--- src/rtl/mem_arbiter_if.sv ---
// Bus bundle between the CPU fetch/load-store ports, the arbiter and the RAM.
// slave = arbiter side, master = requester/RAM side.
interface mem_arbiter_if #(
    parameter int AW = 32,
    parameter int DW = 32
);
    logic          if_req;
    logic [AW-1:0] if_addr;
    logic          if_gnt;
    logic          if_rvalid;
    logic [DW-1:0] if_rdata;

    logic          d_req;
    logic          d_we;
    logic [AW-1:0] d_addr;
    logic [DW-1:0] d_wdata;
    logic          d_gnt;
    logic          d_rvalid;
    logic [DW-1:0] d_rdata;

    logic          ram_we;
    logic [AW-1:0] ram_addr;
    logic [DW-1:0] ram_wdata;
    logic [DW-1:0] ram_rdata;

    modport slave (
        input  if_req, if_addr,
        output if_gnt, if_rvalid, if_rdata,
        input  d_req, d_we, d_addr, d_wdata,
        output d_gnt, d_rvalid, d_rdata,
        output ram_we, ram_addr, ram_wdata,
        input  ram_rdata
    );

    modport master (
        output if_req, if_addr,
        input  if_gnt, if_rvalid, if_rdata,
        output d_req, d_we, d_addr, d_wdata,
        input  d_gnt, d_rvalid, d_rdata,
        input  ram_we, ram_addr, ram_wdata,
        output ram_rdata
    );
endinterface

--- src/rtl/mem_arbiter.sv ---
// Round-robin arbiter sharing one single-port RAM between the instruction-fetch
// and load/store ports; sequences the fixed RAM read latency.
module mem_arbiter #(
    parameter int AW      = 32,
    parameter int DW      = 32,
    parameter int RAM_LAT = 1
) (
    input logic          clk,
    input logic          reset,
    mem_arbiter_if.slave bus
);

    typedef enum logic [1:0] {S_IDLE, S_ISSUE, S_WAIT, S_RESP} state_t;
    typedef enum logic {PORT_IF, PORT_D} port_t;

    state_t        state_q;
    port_t         last_q;
    port_t         win_q;
    port_t         win_d;
    logic          contested;
    logic          wr_q;
    logic [1:0]    cnt_q;

    logic          if_gnt_q;
    logic          if_rvalid_q;
    logic [DW-1:0] if_rdata_q;
    logic          d_gnt_q;
    logic          d_rvalid_q;
    logic [DW-1:0] d_rdata_q;
    logic          ram_we_q;
    logic [AW-1:0] ram_addr_q;
    logic [DW-1:0] ram_wdata_q;

    // On conflict the port that lost the previous contested round wins.
    always_comb begin
        contested = bus.if_req && bus.d_req;
        win_d     = PORT_IF;
        if (contested)
            win_d = (last_q == PORT_IF) ? PORT_D : PORT_IF;
        else if (bus.d_req)
            win_d = PORT_D;
    end

    always_ff @(posedge clk or posedge reset) begin
        if (reset) begin
            state_q     <= S_IDLE;
            last_q      <= PORT_IF;
            win_q       <= PORT_IF;
            wr_q        <= 1'b0;
            cnt_q       <= '0;
            if_gnt_q    <= 1'b0;
            if_rvalid_q <= 1'b0;
            if_rdata_q  <= '0;
            d_gnt_q     <= 1'b0;
            d_rvalid_q  <= 1'b0;
            d_rdata_q   <= '0;
            ram_we_q    <= 1'b0;
            ram_addr_q  <= '0;
            ram_wdata_q <= '0;
        end else begin
            unique case (state_q)
                S_IDLE: begin
                    if (bus.if_req || bus.d_req) begin
                        win_q   <= win_d;
                        state_q <= S_ISSUE;
                        if (contested)
                            last_q <= win_d;
                        if (win_d == PORT_D) begin
                            ram_addr_q  <= bus.d_addr;
                            ram_wdata_q <= bus.d_wdata;
                            ram_we_q    <= bus.d_we;
                            wr_q        <= bus.d_we;
                            d_gnt_q     <= 1'b1;
                        end else begin
                            ram_addr_q  <= bus.if_addr;
                            ram_we_q    <= 1'b0;
                            wr_q        <= 1'b0;
                            if_gnt_q    <= 1'b1;
                        end
                    end
                end
                S_ISSUE: begin
                    if_gnt_q <= 1'b0;
                    d_gnt_q  <= 1'b0;
                    ram_we_q <= 1'b0;
                    cnt_q    <= 2'(RAM_LAT - 1);
                    state_q  <= S_WAIT;
                end
                S_WAIT: begin
                    if (cnt_q == '0) begin
                        state_q <= S_RESP;
                        if (win_q == PORT_D) begin
                            d_rdata_q  <= wr_q ? '0 : bus.ram_rdata;
                            d_rvalid_q <= 1'b1;
                        end else begin
                            if_rdata_q  <= bus.ram_rdata;
                            if_rvalid_q <= 1'b1;
                        end
                    end else begin
                        cnt_q <= cnt_q - 2'd1;
                    end
                end
                S_RESP: begin
                    if_rvalid_q <= 1'b0;
                    d_rvalid_q  <= 1'b0;
                    state_q     <= S_IDLE;
                end
                default: state_q <= S_IDLE;
            endcase
        end
    end

    assign bus.if_gnt    = if_gnt_q;
    assign bus.if_rvalid = if_rvalid_q;
    assign bus.if_rdata  = if_rdata_q;
    assign bus.d_gnt     = d_gnt_q;
    assign bus.d_rvalid  = d_rvalid_q;
    assign bus.d_rdata   = d_rdata_q;
    assign bus.ram_we    = ram_we_q;
    assign bus.ram_addr  = ram_addr_q;
    assign bus.ram_wdata = ram_wdata_q;

endmodule

--- src/flat_wrapper.sv ---
// flat-port wrapper written by rule: the top's interface ports become plain ports
module mem_arbiter_flat 
#(
    parameter int AW      = 32,
    parameter int DW      = 32,
    parameter int RAM_LAT = 1
)
  (clk, reset, bus_if_req, bus_if_addr, bus_if_gnt, bus_if_rvalid, bus_if_rdata, bus_d_req, bus_d_we, bus_d_addr, bus_d_wdata, bus_d_gnt, bus_d_rvalid, bus_d_rdata, bus_ram_we, bus_ram_addr, bus_ram_wdata, bus_ram_rdata);
  mem_arbiter_if #(.AW(AW), .DW(DW)) bus_i ();
  input logic clk;
  input logic reset;
  input wire logic [$bits(bus_i.if_req)-1:0] bus_if_req;
  input wire logic [$bits(bus_i.if_addr)-1:0] bus_if_addr;
  output wire logic [$bits(bus_i.if_gnt)-1:0] bus_if_gnt;
  output wire logic [$bits(bus_i.if_rvalid)-1:0] bus_if_rvalid;
  output wire logic [$bits(bus_i.if_rdata)-1:0] bus_if_rdata;
  input wire logic [$bits(bus_i.d_req)-1:0] bus_d_req;
  input wire logic [$bits(bus_i.d_we)-1:0] bus_d_we;
  input wire logic [$bits(bus_i.d_addr)-1:0] bus_d_addr;
  input wire logic [$bits(bus_i.d_wdata)-1:0] bus_d_wdata;
  output wire logic [$bits(bus_i.d_gnt)-1:0] bus_d_gnt;
  output wire logic [$bits(bus_i.d_rvalid)-1:0] bus_d_rvalid;
  output wire logic [$bits(bus_i.d_rdata)-1:0] bus_d_rdata;
  output wire logic [$bits(bus_i.ram_we)-1:0] bus_ram_we;
  output wire logic [$bits(bus_i.ram_addr)-1:0] bus_ram_addr;
  output wire logic [$bits(bus_i.ram_wdata)-1:0] bus_ram_wdata;
  input wire logic [$bits(bus_i.ram_rdata)-1:0] bus_ram_rdata;
  assign bus_i.if_req = bus_if_req;
  assign bus_i.if_addr = bus_if_addr;
  assign bus_if_gnt = bus_i.if_gnt;
  assign bus_if_rvalid = bus_i.if_rvalid;
  assign bus_if_rdata = bus_i.if_rdata;
  assign bus_i.d_req = bus_d_req;
  assign bus_i.d_we = bus_d_we;
  assign bus_i.d_addr = bus_d_addr;
  assign bus_i.d_wdata = bus_d_wdata;
  assign bus_d_gnt = bus_i.d_gnt;
  assign bus_d_rvalid = bus_i.d_rvalid;
  assign bus_d_rdata = bus_i.d_rdata;
  assign bus_ram_we = bus_i.ram_we;
  assign bus_ram_addr = bus_i.ram_addr;
  assign bus_ram_wdata = bus_i.ram_wdata;
  assign bus_i.ram_rdata = bus_ram_rdata;
  mem_arbiter #(.AW(AW), .DW(DW), .RAM_LAT(RAM_LAT)) u_core (.clk(clk), .reset(reset), .bus(bus_i));
endmodule
--- config.mk ---
export PLATFORM = asap7
export DESIGN_NAME = mem_arbiter_flat
export DESIGN_NICKNAME = d
export VERILOG_FILES = /design/src/rtl/mem_arbiter_if.sv /design/src/rtl/mem_arbiter.sv /design/src/flat_wrapper.sv
export SDC_FILE = /design/constraint.sdc
export NUM_CORES = 1
export LEC_CHECK = 0
export ABC_AREA = 1
export BUFFER_PORTS_ARGS = -buffer_cell BUFx4_ASAP7_75t_R
export CORE_MARGIN = 1.2
export CORE_UTILIZATION = 30
export CORNER = WC
export CTS_BUF_LIST = BUFx2_ASAP7_75t_R BUFx4_ASAP7_75t_R BUFx8_ASAP7_75t_R
export CTS_CLUSTER_SIZE = 20
export DETAILED_ROUTE_END_ITERATION = 12
export GPL_ROUTABILITY_DRIVEN = 0
export GPL_TIMING_DRIVEN = 0
export PLACE_DENSITY = 0.5
export REMOVE_ABC_BUFFERS = 1
export SETUP_SLACK_MARGIN = 2.0
export SLEW_MARGIN = 20
export SYNTH_ARGS = -nofsm -noshare
export SYNTH_HDL_FRONTEND = slang
export SYNTH_SLANG_ARGS = --single-unit
--- constraint.sdc ---
# times in ps, capacitances in fF
create_clock -name clk -period 879 [get_ports clk]
set_input_delay 43.95 -clock clk [delete_from_list [all_inputs] [get_ports clk]]
set_output_delay 43.95 -clock clk [all_outputs]
set_load 5 [all_outputs]
==> results by stage <==
Status:
- The flow ran to the end, and the final reports show no timing, DRC or antenna violations.

Critical path:
- Of all nets on the critical path, the largest fanout is 22.
- In this run the register-to-register setup slack is 318 ps.
- For the worst setup path, the data required time is 961 ps.
- Data on the critical path arrives at its endpoint at 643 ps.
- The worst register-to-register path has a depth of 9.
- In this run the critical register-to-register path is captured at u_core.bus.d_rdata[9].
- By startpoint and endpoint, the worst setup path is classified as flop to flop.
- The startpoint kind of the worst setup timing path is a flop.
- STA classifies the critical path endpoint as a flop.
- The startpoint identified for the worst register-to-register timing path is u_core.win_q.

Timing:
- Adding up every negative setup slack in the final design gives 0 ps.
- The routed design could run at a clock period as short as 561 ps.
- The relative slew slack is 36.3%.
- The clock arrives with 8.24 ps of skew.
- The count of final hold-check violations is 0.
- The slew at the pin closest to its max-slew limit is 204 ps.
- Setup repair after global routing left no endpoint under its margin.
- Setup violations remaining at the end of the flow were counted as 0.
- The number of pins with negative max-slew slack in the final report is 0.
- In the post-route analysis, the smallest setup slack over all paths is 318 ps.
- The share of the clock period used by the worst path after layout is 63.8%.
- The peak clock frequency supported by timing is 1780 MHz.

Floorplanning:
- The area of the die is 448 µm².
- The core box area is 343 µm².
- From left edge to right edge, the die measures 21.2 µm.
- The initial utilization of the core area, before any placement, comes to 30.8%.
- The floorplan step set the die height to 21.2 µm.
- The count of pins on the block boundary is 266.
- The count of standard-cell rows is 68.

Power and ir drop:
- The power density over cell area is 6140 nW/µm².
- The total power draw is 1.06 mW.
- Summed over all cells, the static leakage comes to 1840 nW.
- The worst ir drop on vdd is 1.53 mV.

Logic synthesis:
- For this run, the number of Yosys warnings is 1.
- DFFASRHQNx1_ASAP7_75t_R takes more of the synthesized area than any other cell.
- The distinct cell type count of the synthesized netlist is 18.
- The synthesized area per cell is 0.140 µm².
- The sequential share of the synthesized area is 50.2%.
- In the synthesized netlist, the number of instances is 755.
- The mapped cell area is 106 µm².
- In the post-synthesis netlist, the biggest area contributors are DFFASRHQNx1_ASAP7_75t_R 50%, OAI21x1_ASAP7_75t_R 25%, INVx1_ASAP7_75t_R 7.3%.
- The flop and latch count out of synthesis is 140.
- The top cell type by area accounts for 50.2% of the synthesized area.

Global routing:
- The remaining global-route overflow is 0.
- The via count of the first global-routing pass is 8868.
- The global router's overall resource usage is 8.00%.
- The first global-routing pass estimated 4.60 mm of wire.
- The largest net degree at the start of global routing is 34.

Clock tree:
- At the later pin of the worst-skew pair, clock insertion delay measures 117 ps.
- The tree built by TritonCTS fans out to 140 sinks.
- In this run the clock root is driven by a BUFx4_ASAP7_75t_R.
- The level count of the clock H-tree is 4.
- The number of buffers created by CTS is 17.
- Clock-pin slew was measured on the worst setup and hold paths at 27 ps.
- Buffers inserted to repair hold after CTS numbered 264.
- The maximum number of buffers from clock root to sink is 2.
- The number of gates given a new drive strength after cts is 0.
- The number of post-CTS setup repair buffers is 0.
- TritonCTS built the clock tree.

Place:
- The number of port buffers is 265.
- The worst slack after detailed placement is 322 ps.
- The post-DP HPWL is 2.27 mm.
- Once placement completed, the tool counted placed cells totaling 1321.

Detailed routing:
- The antenna violation net count after detailed routing is 0.
- The top metal layer carrying routed signals is M5.
- The routed design has 2.88 mm of wire.
- Summed over all nets, wire length on M4 after detailed routing comes to 337 µm.
- In the routed layout, each cell is associated on average with a via count of 5.55.
- The post-detailed-route DRC marker count is 0.
- Detailed routing placed a total of 1.29 mm of wire on M3.
- Dividing the detail-routed wire length by the instance count gives 1.78 µm.
- The number of vias in the routed layout is 8972.
- For this block, the initial DRC count from the detailed router was 115.
- In the final routing, the length of wire on M2 measures 1.12 mm.
- The number of optimization iterations in the first detailed-route pass is 3.

Flow run:
- The total of max-cap violations is 0.

Min path:
- The cell depth of the worst min-delay path is 5.
- The startpoint of the worst hold path is bus_ram_rdata[8].
- The endpoint of the worst hold-timing path is u_core.bus.if_rdata[8].
- The worst min-delay path category is primary input to flop.

Finish:
- Cells fill 50.3% of the core in the end.
- In the layout the commonest cells are 266 x BUFx4_ASAP7_75t_R, 264 x BUFx2_ASAP7_75t_R, 229 x OAI21x1_ASAP7_75t_R.
- The number of antenna diodes in the final layout is 0.
- The library cell used most frequently in the layout, excluding fill and tap cells, is BUFx4_ASAP7_75t_R.
- The area growth from synthesis to layout is 63.4%.
- At the end of the flow, the number of nets in the layout was 1601.
- The share of layout cells above drive strength 1 is 43.3%.
- The final cell count without fillers is 1616.
## sequential cells by signal (all words and copies together) (netlist names)
register              flops
u_core.bus.d_gnt          1
u_core.bus.d_rdata       32
u_core.bus.d_rvalid       1
u_core.bus.if_gnt         1
u_core.bus.if_rdata      32
u_core.bus.if_rvalid      1
u_core.bus.ram_addr      32
u_core.bus.ram_wdata     32
u_core.bus.ram_we         1
u_core.cnt_q              2
u_core.last_q             1
u_core.state_q            2
u_core.win_q              1
u_core.wr_q               1
## where the power goes
group / total (mW) / switching, mW / internal (mW)
registers: 0.287 / 0.0350 / 0.252
clock network: 0.117 / 0.0574 / 0.0599
logic: 0.657 / 0.376 / 0.279
## cell usage after synthesis
cell,count
XOR2x2_ASAP7_75t_R,1
NAND2x2_ASAP7_75t_R,1
BUFx3_ASAP7_75t_R,17
BUFx4f_ASAP7_75t_R,2
NAND2x1_ASAP7_75t_R,80
AOI21x1_ASAP7_75t_R,2
NOR2x1_ASAP7_75t_R,36
AND3x1_ASAP7_75t_R,3
AO21x1_ASAP7_75t_R,34
INVx1_ASAP7_75t_R,176
AND2x2_ASAP7_75t_R,1
BUFx2_ASAP7_75t_R,29
OAI22x1_ASAP7_75t_R,1
INVx2_ASAP7_75t_R,1
OR3x1_ASAP7_75t_R,1
TIEHIx1_ASAP7_75t_R,1
OAI21x1_ASAP7_75t_R,229
DFFASRHQNx1_ASAP7_75t_R,140
## area by class of cell
type / instances / area (µm²)
clock buffer: 19 / 3.25
sequential: 140 / 53.1
fill: 1926 / 170
tie: 140 / 6.12
timing repair buffer: 603 / 56.6
tap: 136 / 3.97
multi-input combinational: 389 / 41.0
inverter: 177 / 7.87
clock inverter: 12 / 0.875
## worst max-delay path by stage
stage                       startpoint                     end  slack, ps
final                     u_core.win_q   u_core.bus.d_rdata[9]        318
after global routing      u_core.win_q   u_core.bus.d_rdata[9]        300
after CTS                 u_core.win_q  u_core.bus.d_rdata[30]        318
after detailed placement  u_core.win_q   u_core.bus.d_rdata[9]        322
after global placement    u_core.win_q     u_core.bus.d_rvalid       -446
after floorplan           u_core.win_q     u_core.bus.d_rvalid       -134
## cell families after synthesis
group	synth area share, %
buffers and inverters	11.0
AO/OA/AOI/OAI	28.5
flip-flops	50.2
XOR/XNOR	0.152
AND/OR/NAND/NOR	10.2
other	0.0414
## per-layer routing
layer | up-vias | global-route usage [%]
M7 | - | 0
M6 | 0 | 0
M5 | 0 | 2.60
M4 | 135 | 4.64
M3 | 445 | 15.0
M2 | 4786 | 17.2
M1 | 3606 | -
## through the flow
step	hold WS [ps]	area [µm²]
detailed placement	71.6	149
global route	7.01	173
finish	17.8	173
floorplan	48.6	108
global placement	82.1	139
CTS	10.5	173
## critical path, stage by stage, from the launching register on
cell and delay [ps]:
DFFASRHQNx1_ASAP7_75t_R 123, BUFx4f_ASAP7_75t_R 55, BUFx4f_ASAP7_75t_R 40, BUFx6f_ASAP7_75t_R 36, INVx4_ASAP7_75t_R 43, BUFx16f_ASAP7_75t_R 55, NAND2x2_ASAP7_75t_R 42, BUFx6f_ASAP7_75t_R 49
BUFx10_ASAP7_75t_R 44, OAI21x1_ASAP7_75t_R 22
Power figures use the tool's default switching activity.
